This run uses the ASAP7 PDK with modified .lib files. The gates' delay, capacitance and power values were changed, so the results differ from those of the original ASAP7. The other PDK files (.lef, .gds, wire RC) are unchanged.

$ cat src/rtl/coproc_pkg.sv
// Shared types and default widths for the coprocessor blocks that sit on the BRAM.
package coproc_pkg;
  localparam int ADDR_WIDTH_DEF = 10;
  localparam int DATA_WIDTH_DEF = 8;

  typedef enum logic [2:0] {
    IDLE,
    READ,
    WAIT_DATA,
    SEND,
    WAIT_ACK,
    WAIT_TX,
    FINISH
  } sender_state_e;
endpackage

$ cat src/rtl/bram_uart_sender_if.sv
// Control, BRAM port-B and UART-side signals of the block sender.
interface bram_uart_sender_if
  import coproc_pkg::*;
#(
  parameter int ADDR_WIDTH = ADDR_WIDTH_DEF,
  parameter int DATA_WIDTH = DATA_WIDTH_DEF
);
  logic                  start;
  logic [ADDR_WIDTH-1:0] base_addr;
  logic [ADDR_WIDTH:0]   length;
  logic                  busy;
  logic                  done;
  logic                  enb;
  logic [ADDR_WIDTH-1:0] addrb;
  logic [DATA_WIDTH-1:0] doutb;
  logic                  tx_start;
  logic [DATA_WIDTH-1:0] tx_data;
  logic                  tx_busy;

  modport master (
    input  start, base_addr, length, doutb, tx_busy,
    output busy, done, enb, addrb, tx_start, tx_data
  );

  modport slave (
    output start, base_addr, length, doutb, tx_busy,
    input  busy, done, enb, addrb, tx_start, tx_data
  );
endinterface

$ cat src/rtl/bram_uart_sender.sv
// Streams a block of BRAM bytes to a UART transmitter, one read/send handshake per byte.
module bram_uart_sender
  import coproc_pkg::*;
#(
  parameter int ADDR_WIDTH   = ADDR_WIDTH_DEF,
  parameter int DATA_WIDTH   = DATA_WIDTH_DEF,
  parameter int READ_LATENCY = 1
) (
  input  logic              clk,
  input  logic              rst,
  bram_uart_sender_if.master bus
);

  sender_state_e           state, state_nx;
  logic [ADDR_WIDTH:0]     cnt;
  logic [ADDR_WIDTH:0]     len_q;
  logic [READ_LATENCY-1:0] vld_pipe;
  logic                    cnt_last;

  // Counter is one bit wider than the address so a full 1024-byte block terminates.
  assign cnt_last = (cnt + 1'b1) == len_q;

  always_comb begin
    state_nx = state;
    case (state)
      IDLE:      if (bus.start) state_nx = (bus.length == '0) ? FINISH : READ;
      READ:      state_nx = WAIT_DATA;
      WAIT_DATA: if (vld_pipe[READ_LATENCY-1]) state_nx = SEND;
      SEND:      state_nx = WAIT_ACK;
      WAIT_ACK:  if (bus.tx_busy) state_nx = WAIT_TX;
      WAIT_TX:   if (!bus.tx_busy) state_nx = cnt_last ? FINISH : READ;
      FINISH:    state_nx = IDLE;
      default:   state_nx = IDLE;
    endcase
  end

  always_ff @(posedge clk) begin
    if (rst) begin
      state        <= IDLE;
      cnt          <= '0;
      len_q        <= '0;
      vld_pipe     <= '0;
      bus.enb      <= 1'b0;
      bus.addrb    <= '0;
      bus.tx_start <= 1'b0;
      bus.tx_data  <= '0;
      bus.busy     <= 1'b0;
      bus.done     <= 1'b0;
    end else begin
      state        <= state_nx;
      bus.enb      <= (state_nx == READ);
      bus.tx_start <= (state_nx == SEND);
      bus.done     <= (state_nx == FINISH);
      bus.busy     <= (state_nx != IDLE);

      // vld_pipe[k] marks that the read was issued k+1 cycles ago.
      vld_pipe[0] <= (state == READ);
      for (int i = 1; i < READ_LATENCY; i++) vld_pipe[i] <= vld_pipe[i-1];

      case (state)
        IDLE: if (bus.start) begin
          len_q     <= bus.length;
          cnt       <= '0;
          bus.addrb <= bus.base_addr;
        end
        WAIT_DATA: if (vld_pipe[READ_LATENCY-1]) bus.tx_data <= bus.doutb;
        WAIT_TX: if (!bus.tx_busy) begin
          cnt       <= cnt + 1'b1;
          bus.addrb <= bus.addrb + 1'b1;
        end
        default: ;
      endcase
    end
  end

endmodule

$ cat src/flat_wrapper.sv
// flat-port wrapper written by rule: the top's interface ports become plain ports
module bram_uart_sender_flat import coproc_pkg::*;
#(
  parameter int ADDR_WIDTH   = ADDR_WIDTH_DEF,
  parameter int DATA_WIDTH   = DATA_WIDTH_DEF,
  parameter int READ_LATENCY = 1
)
  (clk, rst, bus_start, bus_base_addr, bus_length, bus_doutb, bus_tx_busy, bus_busy, bus_done, bus_enb, bus_addrb, bus_tx_start, bus_tx_data);
  bram_uart_sender_if #(.ADDR_WIDTH(ADDR_WIDTH), .DATA_WIDTH(DATA_WIDTH)) bus_i ();
  input  logic clk;
  input  logic rst;
  input wire logic [$bits(bus_i.start)-1:0] bus_start;
  input wire logic [$bits(bus_i.base_addr)-1:0] bus_base_addr;
  input wire logic [$bits(bus_i.length)-1:0] bus_length;
  input wire logic [$bits(bus_i.doutb)-1:0] bus_doutb;
  input wire logic [$bits(bus_i.tx_busy)-1:0] bus_tx_busy;
  output wire logic [$bits(bus_i.busy)-1:0] bus_busy;
  output wire logic [$bits(bus_i.done)-1:0] bus_done;
  output wire logic [$bits(bus_i.enb)-1:0] bus_enb;
  output wire logic [$bits(bus_i.addrb)-1:0] bus_addrb;
  output wire logic [$bits(bus_i.tx_start)-1:0] bus_tx_start;
  output wire logic [$bits(bus_i.tx_data)-1:0] bus_tx_data;
  assign bus_i.start = bus_start;
  assign bus_i.base_addr = bus_base_addr;
  assign bus_i.length = bus_length;
  assign bus_i.doutb = bus_doutb;
  assign bus_i.tx_busy = bus_tx_busy;
  assign bus_busy = bus_i.busy;
  assign bus_done = bus_i.done;
  assign bus_enb = bus_i.enb;
  assign bus_addrb = bus_i.addrb;
  assign bus_tx_start = bus_i.tx_start;
  assign bus_tx_data = bus_i.tx_data;
  bram_uart_sender #(.ADDR_WIDTH(ADDR_WIDTH), .DATA_WIDTH(DATA_WIDTH), .READ_LATENCY(READ_LATENCY)) u_core (.clk(clk), .rst(rst), .bus(bus_i));
endmodule
$ cat config.mk
export PLATFORM = asap7
export DESIGN_NAME = bram_uart_sender_flat
export DESIGN_NICKNAME = d
export VERILOG_FILES = /design/src/rtl/coproc_pkg.sv /design/src/rtl/bram_uart_sender_if.sv /design/src/rtl/bram_uart_sender.sv /design/src/flat_wrapper.sv
export SDC_FILE = /design/constraint.sdc
export NUM_CORES = 1
export LEC_CHECK = 0
export ABC_AREA = 1
export BC_NLDM_LIB_FILES = /design/modified/asap7sc7p5t_AO_RVT_FF_nldm_211120.lib /design/modified/asap7sc7p5t_INVBUF_RVT_FF_nldm_220122.lib /design/modified/asap7sc7p5t_OA_RVT_FF_nldm_211120.lib /design/modified/asap7sc7p5t_SIMPLE_RVT_FF_nldm_211120.lib /design/modified/asap7sc7p5t_SEQ_RVT_FF_nldm_220123.lib
export CORE_MARGIN = 1
export CORE_UTILIZATION = 35
export CORNER = BC
export CTS_CLUSTER_DIAMETER = 40
export CTS_CLUSTER_SIZE = 20
export DETAILED_ROUTE_END_ITERATION = 12
export DONT_BUFFER_PORTS = 1
export SYNTH_ARGS = -nofsm -noshare
export SYNTH_HDL_FRONTEND = slang
export SYNTH_SLANG_ARGS = --single-unit
$ cat constraint.sdc
# times in ps, capacitances in fF
create_clock -name clk -period 235 [get_ports clk]
set_input_delay 47 -clock clk [delete_from_list [all_inputs] [get_ports clk]]
set_output_delay 47 -clock clk [all_outputs]
set_load 0.5 [all_outputs]
$ cat asap7_excerpts/config.mk
# From asap7/config.mk (excerpt)
# The design's config.mk overrides what is set with ?=.
export DONT_USE_CELLS          = *x1p*_ASAP7* *xp*_ASAP7*
export DONT_USE_CELLS          += SDF* ICG*
export IO_PLACER_H             ?= M4
export IO_PLACER_V             ?= M5
export MIN_ROUTING_LAYER       ?= M2
export MIN_CLK_ROUTING_LAYER   ?= M4
export MAX_ROUTING_LAYER       ?= M7
$ cat asap7_excerpts/tech.lef
# From asap7/lef/asap7_tech_1x_201209.lef (excerpt)
LAYER M2
  TYPE ROUTING ;
  DIRECTION HORIZONTAL ;
  WIDTH 0.018 ;
  PITCH 0.045 0.036 ;
END M2
LAYER M3
  TYPE ROUTING ;
  DIRECTION VERTICAL ;
  PITCH 0.036 ;
  WIDTH 0.018 ;
END M3
LAYER M4
  TYPE ROUTING ;
  DIRECTION HORIZONTAL ;
  PITCH 0.048 ;
  WIDTH 0.024 ;
END M4
LAYER M5
  TYPE ROUTING ;
  DIRECTION VERTICAL ;
  PITCH 0.048 ;
  WIDTH 0.024 ;
END M5
LAYER M6
  TYPE ROUTING ;
  DIRECTION HORIZONTAL ;
  PITCH 0.064 ;
  WIDTH 0.032 ;
END M6
LAYER M7
  TYPE ROUTING ;
  DIRECTION VERTICAL ;
  PITCH 0.064 ;
  WIDTH 0.032 ;
  TYPE ROUTING ;
  DIRECTION VERTICAL ;
END M7
# From asap7/lef/asap7sc7p5t_28_R_1x_220121a.lef (excerpt)
SITE asap7sc7p5t
  CLASS CORE ;
  SIZE 0.054 BY 0.270 ;
END asap7sc7p5t
$ cat asap7_excerpts/setRC.tcl
# From asap7/setRC.tcl (excerpt)
# Resistance in kohm and capacitance in fF, per um of wire. Final timing uses extracted values instead.
set_layer_rc -layer M2 -resistance 4.62311E-02 -capacitance 1.84542E-01
set_layer_rc -layer M3 -resistance 3.63251E-02 -capacitance 1.53955E-01
set_layer_rc -layer M4 -resistance 2.03083E-02 -capacitance 1.89434E-01
set_layer_rc -layer M5 -resistance 1.93005E-02 -capacitance 1.71593E-01
set_layer_rc -layer M6 -resistance 1.18619E-02 -capacitance 1.76146E-01
set_layer_rc -layer M7 -resistance 1.25311E-02 -capacitance 1.47030E-01
set_wire_rc -signal -resistance 3.23151E-02 -capacitance 1.73323E-01
set_wire_rc -clock -resistance 5.13971E-02 -capacitance 1.44549E-01
$ cat asap7_excerpts/modified/cells.lib
/* modified .lib (not the original values) */
/* An excerpt, not the whole library; the values are the modified ones that the flow read. It holds,
   for a selection of cell families, the type with the most total area after synthesis of run 1. It
   also covers part of the worst setup path after layout of run 1. Some of that path's arcs have
   their delay table, with only the index points near the path's slews and loads. The other tables
   are samples, cut to their first index points. All files have the units and conditions of the
   first. Everything else is left out. */
/* /design/modified/asap7sc7p5t_AO_RVT_FF_nldm_211120.lib (modified) */
library (asap7sc7p5t_AO_RVT_FF_nldm_211120) {
  delay_model : table_lookup;
  capacitive_load_unit (1,ff);
  leakage_power_unit : "1pW";
  time_unit : "1ps";
  voltage_unit : "1V";
  nom_voltage : 0.77;
  lu_table_template (delay_template_7x7_x1) {
    variable_1 : input_net_transition;
    variable_2 : total_output_net_capacitance;
  }
  cell (AOI21x1_ASAP7_75t_R) {
    area : 0.11664;
    leakage_power () {
      value : 99.3749;
    }
    pin (Y) {
      direction : output;
      function : "(!A1 * !B) + (!A2 * !B)";
      timing () {
        related_pin : "A1";
        timing_sense : negative_unate;
        timing_type : combinational;
        cell_rise (delay_template_7x7_x1) {
          index_1 ("5, 10, 20");
          index_2 ("0.36, 0.72");
          values ( \
            "7.16177, 8.40524", \
            "8.29002, 9.67238", \
            "9.83365, 11.4254" \
          );
        }
      }
    }
    pin (A1) {
      direction : input;
      capacitance : 1.02903;
    }
    pin (A2) {
      direction : input;
      capacitance : 0.904509;
    }
    pin (B) {
      direction : input;
      capacitance : 1.03054;
    }
  }
}
/* /design/modified/asap7sc7p5t_INVBUF_RVT_FF_nldm_220122.lib (modified) */
library (asap7sc7p5t_INVBUF_RVT_FF_nldm_211120) {
  lu_table_template (delay_template_7x7_x1) {
    variable_1 : input_net_transition;
    variable_2 : total_output_net_capacitance;
  }
  power_lut_template (power_template_7x7_x1) {
    variable_1 : input_transition_time;
    variable_2 : total_output_net_capacitance;
  }
  cell (BUFx2_ASAP7_75t_R) {
    area : 0.0729;
    leakage_power () {
      value : 106.114;
    }
    pin (Y) {
      direction : output;
      function : "A";
    }
    pin (A) {
      direction : input;
      capacitance : 0.519338;
    }
  }
  cell (BUFx3_ASAP7_75t_R) {
    area : 0.08748;
    pin (Y) {
      direction : output;
      function : "A";
      timing () {
        related_pin : "A";
        timing_sense : positive_unate;
        timing_type : combinational;
        cell_fall (delay_template_7x7_x1) {
          index_1 ("20, 40");
          index_2 ("1.44, 2.88, 5.76");
          values ( \
            "16.7048, 18.2965, 20.984", \
            "21.2423, 22.9616, 25.7683" \
          );
        }
      }
    }
    pin (A) {
      direction : input;
      capacitance : 0.624162;
    }
  }
  cell (INVx1_ASAP7_75t_R) {
    area : 0.04374;
    leakage_power () {
      value : 79.2574;
    }
    pin (Y) {
      direction : output;
      function : "!A";
      timing () {
        related_pin : "A";
        timing_sense : negative_unate;
        timing_type : combinational;
        cell_fall (delay_template_7x7_x1) {
          index_1 ("20, 40, 80");
          index_2 ("0.72, 1.44");
          values ( \
            "8.25995, 11.2778", \
            "10.3796, 14.4485", \
            "12.8828, 18.3427" \
          );
        }
      }
      internal_power () {
        related_pin : "A";
        rise_power (power_template_7x7_x1) {
          index_1 ("5, 10, 20");
          index_2 ("0.72, 1.44, 2.88");
          values ( \
            "0.131136, 0.135058, 0.138276", \
            "0.126261, 0.128622, 0.131011", \
            "0.127964, 0.128886, 0.129656" \
          );
        }
      }
    }
    pin (A) {
      direction : input;
      capacitance : 0.540136;
    }
  }
}
/* /design/modified/asap7sc7p5t_OA_RVT_FF_nldm_211120.lib (modified) */
library (asap7sc7p5t_OA_RVT_FF_nldm_211120) {
  lu_table_template (delay_template_7x7_x1) {
    variable_1 : input_net_transition;
    variable_2 : total_output_net_capacitance;
  }
  power_lut_template (power_template_7x7_x1) {
    variable_1 : input_transition_time;
    variable_2 : total_output_net_capacitance;
  }
  cell (OA21x2_ASAP7_75t_R) {
    area : 0.10206;
    leakage_power () {
      value : 271.12;
    }
    pin (Y) {
      direction : output;
      function : "(A1 * B) + (A2 * B)";
      internal_power () {
        related_pin : "B";
        when : "(!A1 * A2)";
        rise_power (power_template_7x7_x1) {
          index_1 ("5, 10");
          index_2 ("1.44, 2.88, 5.76");
          values ( \
            "0.179091, 0.187379, 0.196615", \
            "0.174225, 0.181962, 0.191689" \
          );
        }
      }
    }
    pin (A1) {
      direction : input;
      capacitance : 0.581256;
    }
    pin (A2) {
      direction : input;
      capacitance : 0.609581;
    }
    pin (B) {
      direction : input;
      capacitance : 0.598142;
    }
  }
  cell (OAI21x1_ASAP7_75t_R) {
    area : 0.11664;
    pin (Y) {
      direction : output;
      function : "(!A1 * !A2) + (!B)";
      timing () {
        related_pin : "A2";
        timing_sense : negative_unate;
        timing_type : combinational;
        cell_rise (delay_template_7x7_x1) {
          index_1 ("5, 10");
          index_2 ("1.44, 2.88");
          values ( \
            "9.21539, 12.7983", \
            "10.3805, 13.9793" \
          );
        }
      }
    }
    pin (A1) {
      direction : input;
      capacitance : 1.16486;
    }
    pin (A2) {
      direction : input;
      capacitance : 1.01418;
    }
    pin (B) {
      direction : input;
      capacitance : 1.29616;
    }
  }
}
/* /design/modified/asap7sc7p5t_SIMPLE_RVT_FF_nldm_211120.lib (modified) */
library (asap7sc7p5t_SIMPLE_RVT_FF_nldm_250407) {
  lu_table_template (delay_template_7x7) {
    variable_1 : input_net_transition;
    variable_2 : total_output_net_capacitance;
  }
  cell (AND2x2_ASAP7_75t_R) {
    area : 0.08748;
    cell_leakage_power : 122.462;
    leakage_power () {
      value : 122.462;
    }
    pin (Y) {
      direction : output;
      function : "(A * B)";
      timing () {
        related_pin : "A";
        timing_sense : positive_unate;
        timing_type : combinational;
        cell_rise (delay_template_7x7) {
          index_1 ("5, 10, 20");
          index_2 ("1.44, 2.88");
          values ( \
            "14.8064, 17.3417", \
            "15.7947, 18.3276", \
            "17.5584, 20.1048" \
          );
        }
      }
    }
    pin (A) {
      direction : input;
      capacitance : 0.395869;
    }
    pin (B) {
      direction : input;
      capacitance : 0.403908;
    }
  }
  cell (NAND2x1_ASAP7_75t_R) {
    area : 0.08748;
    cell_leakage_power : 152.618;
    leakage_power () {
      value : 152.618;
    }
    pin (Y) {
      direction : output;
      function : "(!A) + (!B)";
      timing () {
        related_pin : "A";
        timing_sense : negative_unate;
        timing_type : combinational;
        cell_rise (delay_template_7x7) {
          index_1 ("5, 10, 20");
          index_2 ("0.72, 1.44");
          values ( \
            "8.68553, 10.9281", \
            "10.5213, 12.7772", \
            "13.7696, 16.4538" \
          );
        }
      }
    }
    pin (A) {
      direction : input;
      capacitance : 0.895553;
    }
    pin (B) {
      direction : input;
      capacitance : 0.896856;
    }
  }
  cell (NOR2x1_ASAP7_75t_R) {
    area : 0.08748;
    cell_leakage_power : 81.195;
    leakage_power () {
      value : 81.195;
    }
    pin (Y) {
      direction : output;
      function : "(!A * !B)";
    }
    pin (A) {
      direction : input;
      capacitance : 0.740819;
    }
    pin (B) {
      direction : input;
      capacitance : 0.750849;
    }
  }
  cell (NOR3x1_ASAP7_75t_R) {
    area : 0.16038;
    pin (Y) {
      direction : output;
      function : "(!A * !B * !C)";
      timing () {
        related_pin : "B";
        timing_sense : negative_unate;
        timing_type : combinational;
        cell_rise (delay_template_7x7) {
          index_1 ("10, 20, 40");
          index_2 ("0.72, 1.44, 2.88");
          values ( \
            "10.6677, 12.8917, 17.1972", \
            "12.4634, 15.1173, 19.8721", \
            "14.8663, 18.14, 23.7612" \
          );
        }
      }
    }
    pin (A) {
      direction : input;
      capacitance : 0.975956;
    }
    pin (B) {
      direction : input;
      capacitance : 0.949613;
    }
    pin (C) {
      direction : input;
      capacitance : 0.922896;
    }
  }
  cell (OR4x1_ASAP7_75t_R) {
    area : 0.10206;
    cell_leakage_power : 157.75;
    leakage_power () {
      value : 157.75;
    }
    pin (Y) {
      direction : output;
      function : "(A) + (B) + (C) + (D)";
      timing () {
        related_pin : "A";
        timing_sense : positive_unate;
        timing_type : combinational;
        cell_rise (delay_template_7x7) {
          index_1 ("5, 10, 20");
          index_2 ("0.72, 1.44, 2.88");
          values ( \
            "8.65943, 10.4474, 13.8005", \
            "9.89671, 11.6868, 15.0497", \
            "11.6023, 13.428, 16.8196" \
          );
        }
      }
    }
    pin (A) {
      direction : input;
      capacitance : 0.440143;
    }
    pin (B) {
      direction : input;
      capacitance : 0.411142;
    }
    pin (C) {
      direction : input;
      capacitance : 0.410264;
    }
    pin (D) {
      direction : input;
      capacitance : 0.422397;
    }
  }
  cell (XOR2x2_ASAP7_75t_R) {
    area : 0.16038;
    cell_leakage_power : 283.896;
    leakage_power () {
      value : 283.896;
    }
    pin (Y) {
      direction : output;
      function : "(A * !B) + (!A * B)";
      timing () {
        related_pin : "A";
        timing_sense : non_unate;
        timing_type : combinational;
        cell_rise (delay_template_7x7) {
          index_1 ("5, 10, 20");
          index_2 ("1.44, 2.88");
          values ( \
            "29.1039, 32.3611", \
            "30.9526, 34.2151", \
            "34.1678, 37.433" \
          );
        }
      }
    }
    pin (A) {
      direction : input;
      capacitance : 0.866369;
    }
    pin (B) {
      direction : input;
      capacitance : 0.941114;
    }
  }
}
/* /design/modified/asap7sc7p5t_SEQ_RVT_FF_nldm_220123.lib (modified) */
library (asap7sc7p5t_SEQ_RVT_FF_nldm_220123) {
  lu_table_template (delay_template_7x7) {
    variable_1 : input_net_transition;
    variable_2 : total_output_net_capacitance;
  }
  power_lut_template (passive_power_template_7x1) {
    variable_1 : input_transition_time;
  }
  cell (DFFHQNx1_ASAP7_75t_R) {
    area : 0.2916;
    leakage_power () {
      value : 204.949;
    }
    pin (QN) {
      direction : output;
      function : "IQN";
    }
    pin (CLK) {
      direction : input;
      capacitance : 0.53245;
      internal_power () {
        when : "(!D * !QN)";
        fall_power (passive_power_template_7x1) {
          index_1 ("5, 10");
          values ( \
            "0.496358, 0.492351" \
          );
        }
      }
    }
    pin (D) {
      direction : input;
      capacitance : 0.633777;
    }
    ff (IQN,IQNN) {
      clocked_on : "CLK";
      next_state : "!D";
    }
  }
  cell (DFFHQNx2_ASAP7_75t_R) {
    area : 0.30618;
    pin (QN) {
      direction : output;
      function : "IQN";
      timing () {
        related_pin : "CLK";
        timing_sense : non_unate;
        timing_type : rising_edge;
        cell_fall (delay_template_7x7) {
          index_1 ("10, 20, 40");
          index_2 ("2.88, 5.76");
          values ( \
            "40.5282, 46.3345", \
            "42.961, 48.7667", \
            "46.4782, 52.2803" \
          );
        }
      }
    }
    pin (CLK) {
      direction : input;
      capacitance : 0.532398;
    }
    pin (D) {
      direction : input;
      capacitance : 0.633984;
    }
    ff (IQN,IQNN) {
      clocked_on : "CLK";
      next_state : "!D";
    }
  }
}
The following results are with the modified .lib, not the original.
* Cells and area after synthesis of run 1, for the excerpt's cell types
Instances and area:
- DFFHQNx1 | count 48, area 13.997 µm²
- OA21x2 | count 40, area 4.082 µm²
- INVx1 | count 67, area 2.931 µm²
- NOR2x1 | count 28, area 2.449 µm²
- OAI21x1 | count 21, area 2.449 µm²
- NAND2x1 | count 23, area 2.012 µm²
- AOI21x1 | count 16, area 1.866 µm²
- AND2x2 | count 14, area 1.225 µm²
- BUFx2 | count 12, area 0.875 µm²
- OR4x1 | count 8, area 0.816 µm²
- NOR3x1 | count 3, area 0.481 µm²
- XOR2x2 | count 2, area 0.321 µm²
- BUFx3 | count 2, area 0.175 µm²
- other types (20) | count 81, area 9.725 µm²
- all cells | count 365, area 43.405 µm²

* Cell delays on the worst setup path of the routed design of run 1
With extracted wires. A load is pins plus wire; the timer also models wire resistance, so a delay can differ from the table's value at that load.
Start of the path: kind register to register, clock arrival at the launching flip-flop 42.7 ps
Arcs:
- DFFHQNx2 | pins CLK to QN, edges rise to fall, wire delay to the input 0.0 ps, input transition 21.6 ps, load capacitance 5.74 fF, arc delay 48.8 ps
- BUFx3 | pins A to Y, edges fall to fall, wire delay to the input 0.2 ps, input transition 25.8 ps, load capacitance 2.19 fF, arc delay 18.8 ps
- OAI21x1 | pins A2 to Y, edges fall to rise, wire delay to the input 0.2 ps, input transition 7.7 ps, load capacitance 2.43 fF, arc delay 12.2 ps
- INVx1 | pins A to Y, edges rise to fall, wire delay to the input 0.4 ps, input transition 23.8 ps, load capacitance 1.04 fF, arc delay 10.0 ps
- NOR3x1 | pins B to Y, edges fall to rise, wire delay to the input 0.0 ps, input transition 12.0 ps, load capacitance 0.83 fF, arc delay 11.4 ps
- NOR2x1 | pins B to Y, edges rise to fall, wire delay to the input 0.1 ps, input transition 16.9 ps, load capacitance 1.48 fF, arc delay 12.2 ps
- NAND2x1 | pins A to Y, edges fall to rise, wire delay to the input 0.1 ps, input transition 14.9 ps, load capacitance 1.00 fF, arc delay 13.1 ps
- NOR2x1 | pins B to Y, edges rise to fall, wire delay to the input 0.1 ps, input transition 14.2 ps, load capacitance 1.01 fF, arc delay 9.8 ps
- NAND2x1 | pins B to Y, edges fall to rise, wire delay to the input 0.1 ps, input transition 12.6 ps, load capacitance 1.47 fF, arc delay 12.0 ps
- NOR2x2 | pins A to Y, edges rise to fall, wire delay to the input 0.1 ps, input transition 15.7 ps, load capacitance 2.98 fF, arc delay 13.3 ps
- NAND3x2 | pins B to Y, edges fall to rise, wire delay to the input 0.7 ps, input transition 15.5 ps, load capacitance 3.25 fF, arc delay 17.2 ps
- OAI21x1 | pins A2 to Y, edges rise to fall, wire delay to the input 0.4 ps, input transition 25.7 ps, load capacitance 3.47 fF, arc delay 14.9 ps
- NOR2x2 | pins B to Y, edges fall to rise, wire delay to the input 0.2 ps, input transition 21.4 ps, load capacitance 2.20 fF, arc delay 12.3 ps
- INVx2 | pins A to Y, edges rise to fall, wire delay to the input 0.1 ps, input transition 15.6 ps, load capacitance 1.56 fF, arc delay 7.3 ps
- NOR2x2 | pins B to Y, edges fall to rise, wire delay to the input 0.1 ps, input transition 8.6 ps, load capacitance 0.69 fF, arc delay 6.8 ps
End of the path: arrival 265.7 ps, required time 271.6 ps, setup slack 5.9 ps

The following results are with the modified .lib, not the original.
==> impl_metrics.csv, run 1 <==
group,metric,value,unit
placed_design,port-buffer-count,0,
route,detail_route.drc_violations,0,
sta,slew_headroom,80.80,%
worst_setup_path,crit_top_cell,"NOR2x2_ASAP7_75t_R",
route,route.m4.wl,92,µm
sta,tightest_slew,61.45,ps
placed_design,placement.cell_area,46.09,µm²
route,ant_nets,0,
sta,hold_viol,0,
global_route,first_pass_grt_wire_length,1395,µm
flow_run,max_cap_violations,0,
final_layout,final_cell_mix,"67 x INVx1_ASAP7_75t_R, 46 x DFFHQNx1_ASAP7_75t_R, 40 x OA21x2_ASAP7_75t_R",
placed_design,dpl.hpwl,675.6,µm
floorplan,design.core.area,119.6,µm²
floorplan,die_area,172.6,µm²
floorplan,dieHeight,13.14,µm
worst_setup_path,critical_path.max_fanout,6,
synthesis,yosys.cell_types.count,33,
final_layout,flow.area_growth_from_synthesis,8.397,%
clocking,cts.root.buffer_cell,"BUFx4_ASAP7_75t_R",
worst_setup_path,worst_path_max_delay_cell,"DFFHQNx2_ASAP7_75t_R",
power_and_ir_drop,ir_worst_vdd,3.884,mV
synthesis,synth_sequential_area_ratio,32.25,%
final_layout,drive_above_1_share,31.66,%
global_route,global_route.usage.total,6.179,%
clocking,clock_tree.buffer_depth,2,
synthesis,synth.ff_latch_count,48,
worst_setup_path,arrival,266,ps
route,top_layer,"M5",
sta,setup_viol_count_final,0,
worst_hold_path,hold_path.class,"in2reg",
clocking,clkSinkCount,48,
sta,maxClockFrequency,4.365,GHz
run_status,status,"complete, no violations",
route,viasPerCell,6.614,
route,drt-initial-drc-count,21,
global_route,via_count_of_the_first_global_routing_pass,2843,
route,routedWlPerCell,1.895,µm
placed_design,place_congestion,0.5604,
clocking,clk_transition_reported_paths,22,ps
worst_setup_path,critical_path.startpoint_type,"flop",
worst_setup_path,critical_path.cell_chain,"BUFx3, OAI21x1, INVx1, NOR3x1, NOR2x1, NAND2x1, NOR2x1, NAND2x1, NOR2x2, NAND3x2, OAI21x1, NOR2x2, INVx2, NOR2x2",
final_layout,fillers,607,
final_layout,layout_commonest_cell,"INVx1_ASAP7_75t_R",
global_route,grt_start_max_net_pins,35,
floorplan,row_count,40,
synthesis,synthesis.instances,365,
sta,fin_skew,2.653,ps
route,m3_length,411,µm
final_layout,layout.cell_area.non_filler,47.05,µm²
sta,setup_tns,0,ps
global_route,remaining_global_route_overflow,0,
synthesis,yosys_warnings,1,
clocking,clock_tree_from_tritoncts,"done",
route,routed-via-count,3036,
final_layout,design.final.nets,411,
worst_setup_path,timing.critical_path.to_type,"flop",
floorplan,ios,55,
route,m2_length,328,µm
route,firstDrtPassIters,3,
sta,slew_viol_final,0,
worst_setup_path,critical_path_required,272,ps
clocking,inserted_clock_buffers,5,
floorplan,die-width,13.14,µm
clocking,h-tree-depth,2,
synthesis,syn_nets,398,
floorplan,initial_core_util,36.31,%
final_layout,antenna_diodes,0,
power_and_ir_drop,total_power_per_unit_cell_area,10740,mW/mm²
worst_setup_path,critPathKind,"reg2reg",
synthesis,avgSynthCellArea,0.1189,µm²
clocking,clkLatencyLatePin,43,ps
power_and_ir_drop,report.power.total,0.5055,mW
sta,timing.final.crit_period,229.1,ps
sta,rsz_0062_raised_after_global_routing,"true",
synthesis,synth_area,43.41,µm²
route,routed_wire_length,870,µm
sta,fin_crit_sh,97.49,%
worst_setup_path,max_stage_delay,49,ps
power_and_ir_drop,leakagePower,49.81,nW
## kinds of logic (layout without fill, tap and decap cells)
kind of cell / Yosys count / count (layout) / synth area share, %
buffers and inverters: 89 / 103 / 10.85
xor gates and xnor gates: 2 / 2 / 0.7390
and+or+nand+nor: 112 / 112 / 27.24
AOI/OAI and AO/OA: 114 / 114 / 28.92
DFF: 48 / 48 / 32.25
## metrics by stage
step	worst slack [ps]	hold slack [ps]	instances	util, %
final	5.892	5.522	459	39.35
after detailed placement	0.6500	40.91	449	38.55
after CTS	3.434	4.928	458	39.26
after global placement	1.807	40.98	449	38.55
after global routing	-0.3053	3.525	459	39.35
after floorplan	9.159	39.55	365	-
## worst max-delay path, delay by kind of cell (launching register included)
kind	cells	cell delay [ps]
simple gates	9	108
flops	1	49
buf+inv	3	36
compound gates	2	27
## Yosys cell counts, drive strengths merged
master / count / area [µm²]
OA21: 40 / 4.082
AO221: 1 / 0.1458
AOI211: 1 / 0.1750
OA211: 8 / 0.9331
AOI21: 16 / 1.866
NAND3: 6 / 1.225
OR2: 4 / 0.4374
AND2: 14 / 1.225
INV: 72 / 3.222
NOR3: 4 / 0.7727
NOR2: 37 / 3.762
AOI221: 1 / 0.2041
OAI21: 21 / 2.449
OR4: 8 / 0.8165
OR3: 1 / 0.08748
AND3: 11 / 0.9623
DFFHQN: 48 / 14.00
NAND2: 25 / 2.304
AO21: 13 / 1.137
OAI22: 1 / 0.1458
BUF: 17 / 1.487
OR5: 2 / 0.2333
XOR2: 2 / 0.3208
AO22: 1 / 0.1312
AO32: 11 / 1.283
## layer usage
| layer | GRT usage (%) | vias up |
|---|---|---|
| M1 | - | 1223 |
| M2 | 13.67 | 1618 |
| M3 | 11.69 | 155 |
| M4 | 2.825 | 40 |
| M5 | 2.074 | 0 |
| M6 | 0 | 0 |
| M7 | 0 | - |
## sequential cells by signal (all words and copies together), names as in the netlist, 3 cells and up
name	flops
u_core.cnt	11
u_core.len_q	11
u_core.bus.addrb	10
u_core.bus.tx_data	8
u_core.state	3
## final cells by class
| cell class | instances | area (µm²) | area share, % |
|---|---|---|---|
| multi-input cells | 228 | 24.70 | 52.49 |
| flip-flops and latches | 48 | 14.03 | 29.81 |
| inverters | 72 | 3.222 | 6.848 |
| well taps | 80 | 2.333 | 4.958 |
| repair buffers | 23 | 1.997 | 4.245 |
| clock buffers | 5 | 0.5103 | 1.085 |
| clock inverters | 3 | 0.2624 | 0.5578 |
## final timing paths
check	from	endpoint	slack, ps	cells after the start
worst min register to register	u_core.vld_pipe	u_core.bus.tx_start	41	2
worst max register to register	u_core.cnt[1]	u_core.bus.enb	6	14
worst min-delay path	bus_length[2]	u_core.len_q[2]	6	1
worst max-delay path	u_core.cnt[1]	u_core.bus.enb	6	14
## where the power goes
part           total (mW)  internal [mW]  switching (mW)
clock               0.147         0.0380           0.109
sequential          0.240          0.227          0.0137
combinational       0.118         0.0494          0.0687
total               0.506          0.314           0.192
## repair_timing
action / CTS / global route
hold buffers: 1 / 0
setup endpoints to repair: 0 / 4
hold endpoints to repair: 4 / 0
setup buffers: 0 / 1
resized for setup: 0 / 2
Note: power is estimated with default switching activity, not from simulation.
==> run 2: changes to the inputs <==
--- a/config.mk
+++ b/config.mk
@@ -10,6 +10,7 @@
 export CORE_MARGIN = 1
 export CORE_UTILIZATION = 35
 export CORNER = BC
+export CTS_BUF_LIST = BUFx8_ASAP7_75t_R BUFx16f_ASAP7_75t_R
 export CTS_CLUSTER_DIAMETER = 40
 export CTS_CLUSTER_SIZE = 20
 export DETAILED_ROUTE_END_ITERATION = 12
The following results are with the modified .lib, not the original.
==> impl_metrics.csv, run 2 (synthesis gave the netlist of run 1 again) <==
group,metric,value,unit
run_status,status,"complete, no violations",
worst_setup_path,timing.reg2reg.setup_slack,6,ps
worst_setup_path,regToRegEndpoint,"u_core.bus.enb",
clocking,inserted_clock_buffers,5,
global_route,via_count_of_the_first_global_routing_pass,2830,
route,top_layer,"M5",
floorplan,die_area,172.6,µm²
final_layout,drive_above_1_share,31.30,%
sta,maxClockFrequency,4.369,GHz
clocking,h-tree-depth,2,
worst_setup_path,worstReg2RegStart,"u_core.cnt[1]",
route,viasPerCell,6.685,
final_layout,fillers,597,
route,m2_length,326,µm
final_layout,design.final.nets,409,
route,m3_length,405,µm
final_layout,top_registers,"u_core.cnt: 11 flops, u_core.len_q: 11 flops, u_core.bus.addrb: 10 flops",
final_layout,antenna_diodes,0,
sta,slew_headroom,80.79,%
floorplan,design.core.area,119.6,µm²
sta,setup_tns,0,ps
global_route,remaining_global_route_overflow,0,
sta,hold_viol,0,
clocking,clkSinkCount,48,
sta,tightest_slew,61.46,ps
final_layout,flow.area_growth_from_synthesis,8.867,%
worst_hold_path,hold_path.class,"in2reg",
power_and_ir_drop,ir_worst_vdd,5.038,mV
worst_setup_path,critical_path.startpoint,"u_core.cnt[1]",
global_route,global_route.usage.total,6.147,%
worst_setup_path,timing.critical_path.to_type,"flop",
final_layout,layout.cell_area.non_filler,47.25,µm²
clocking,post-cts-setup-buffer-count,0,
sta,fin_skew,2.084,ps
sta,fin_crit_sh,97.39,%
worst_setup_path,critical_path.startpoint_type,"flop",
floorplan,row_count,40,
floorplan,die-width,13.14,µm
worst_setup_path,worstRegToRegCells,14,
global_route,first_pass_grt_wire_length,1389,µm
placed_design,place_congestion,0.5604,
route,route.m4.wl,98,µm
route,routed_wire_length,867,µm
final_layout,layout_commonest_cell,"INVx1_ASAP7_75t_R",
final_layout,finish.utilization,39.52,%
placed_design,port-buffer-count,0,
floorplan,ios,55,
worst_setup_path,arrival,259,ps
clocking,hold_fix_buffers_cts,0,
worst_setup_path,critical_path_required,265,ps
worst_setup_path,critPathKind,"reg2reg",
sta,setup_viol_count_final,0,
global_route,grt_start_max_net_pins,35,
final_layout,final_cell_mix,"67 x INVx1_ASAP7_75t_R, 46 x DFFHQNx1_ASAP7_75t_R, 40 x OA21x2_ASAP7_75t_R",
route,routed-via-count,3055,
power_and_ir_drop,report.power.total,0.5366,mW
sta,timing.final.crit_period,228.9,ps
worst_setup_path,critical_path_sink,"u_core.bus.enb",
power_and_ir_drop,leakagePower,50.09,nW
clocking,clock_tree_from_tritoncts,"done",
floorplan,initial_core_util,36.31,%
placed_design,placement.cell_area,46.09,µm²
final_layout,post_layout_nonfiller_instances,457,
clocking,cts.root.buffer_cell,"BUFx8_ASAP7_75t_R",
clocking,clock_tree.buffer_depth,2,
route,drt-initial-drc-count,24,
route,routedWlPerCell,1.897,µm
floorplan,dieHeight,13.14,µm
route,firstDrtPassIters,3,
sta,slew_viol_final,0,
flow_run,max_cap_violations,0,
worst_setup_path,critical_path.max_fanout,6,
placed_design,dpl.hpwl,675.6,µm
clocking,clkLatencyLatePin,38,ps
power_and_ir_drop,total_power_per_unit_cell_area,11360,mW/mm²
placed_design,placed_cells_incl_taps,449,
route,ant_nets,0,
clocking,clk_transition_reported_paths,15,ps
route,detail_route.drc_violations,0,
run 2: cell types whose count changed in the layout (fill, tap and decap cells not counted), sizes merged:
cell	before	now
BUF	28	26
run 2: stage by stage:
stage                     setup slack [ps]  hold slack [ps]
after floorplan                      9.159            39.55
after global placement               1.807            40.98
after detailed placement            0.6500            40.91
after CTS                            4.377            4.543
after global routing              -0.03569            4.170
final                                6.140            4.826
run 2: worst min-delay path by stage:
| stage | start | end | slack, ps | cells past startpoint |
|---|---|---|---|---|
| floorplan | u_core.vld_pipe | u_core.bus.tx_start | 40 | 2 |
| global placement | u_core.vld_pipe | u_core.bus.tx_start | 41 | 2 |
| detailed placement | u_core.vld_pipe | u_core.bus.tx_start | 41 | 2 |
| CTS | rst | u_core.bus.busy | 5 | 1 |
| global route | rst | u_core.bus.busy | 4 | 1 |
| finish | rst | u_core.bus.busy | 5 | 1 |
run 2: final cells by class:
cell class	instances	area, µm²	area share, %
multi-input combinational	228	24.70	52.27
sequential	48	14.03	29.68
inverter	72	3.222	6.819
tap	80	2.333	4.937
timing repair buffer	21	1.837	3.888
clock buffer	5	0.8748	1.851
clock inverter	3	0.2624	0.5554
run 2: worst max-delay path, cell delays in order, from the launching register on:
cell	delay (ps)
DFFHQNx2_ASAP7_75t_R	47
BUFx3_ASAP7_75t_R	19
OAI21x1_ASAP7_75t_R	12
INVx1_ASAP7_75t_R	10
NOR3x1_ASAP7_75t_R	11
NOR2x1_ASAP7_75t_R	12
NAND2x1_ASAP7_75t_R	13
NOR2x1_ASAP7_75t_R	10
NAND2x1_ASAP7_75t_R	12
NOR2x2_ASAP7_75t_R	14
NAND3x2_ASAP7_75t_R	17
OAI21x1_ASAP7_75t_R	15
NOR2x2_ASAP7_75t_R	12
INVx2_ASAP7_75t_R	7
NOR2x2_ASAP7_75t_R	7
run 2: where the power goes:
part	internal (mW)	switching, mW
sequential	0.228	0.0136
clock	0.0649	0.114
combinational	0.0487	0.0677
run 2: repair_timing:
item	CTS	global route
hold endpoints to repair	0	0
gates resized for setup	0	2
setup endpoints to repair	0	3
run 2: metal layers:
metal,vias to the layer above,GRT usage [%]
M7,-,0
M2,1641,13.65
M4,39,2.938
M3,156,11.48
M5,0,2.074
M1,1219,-
M6,0,0
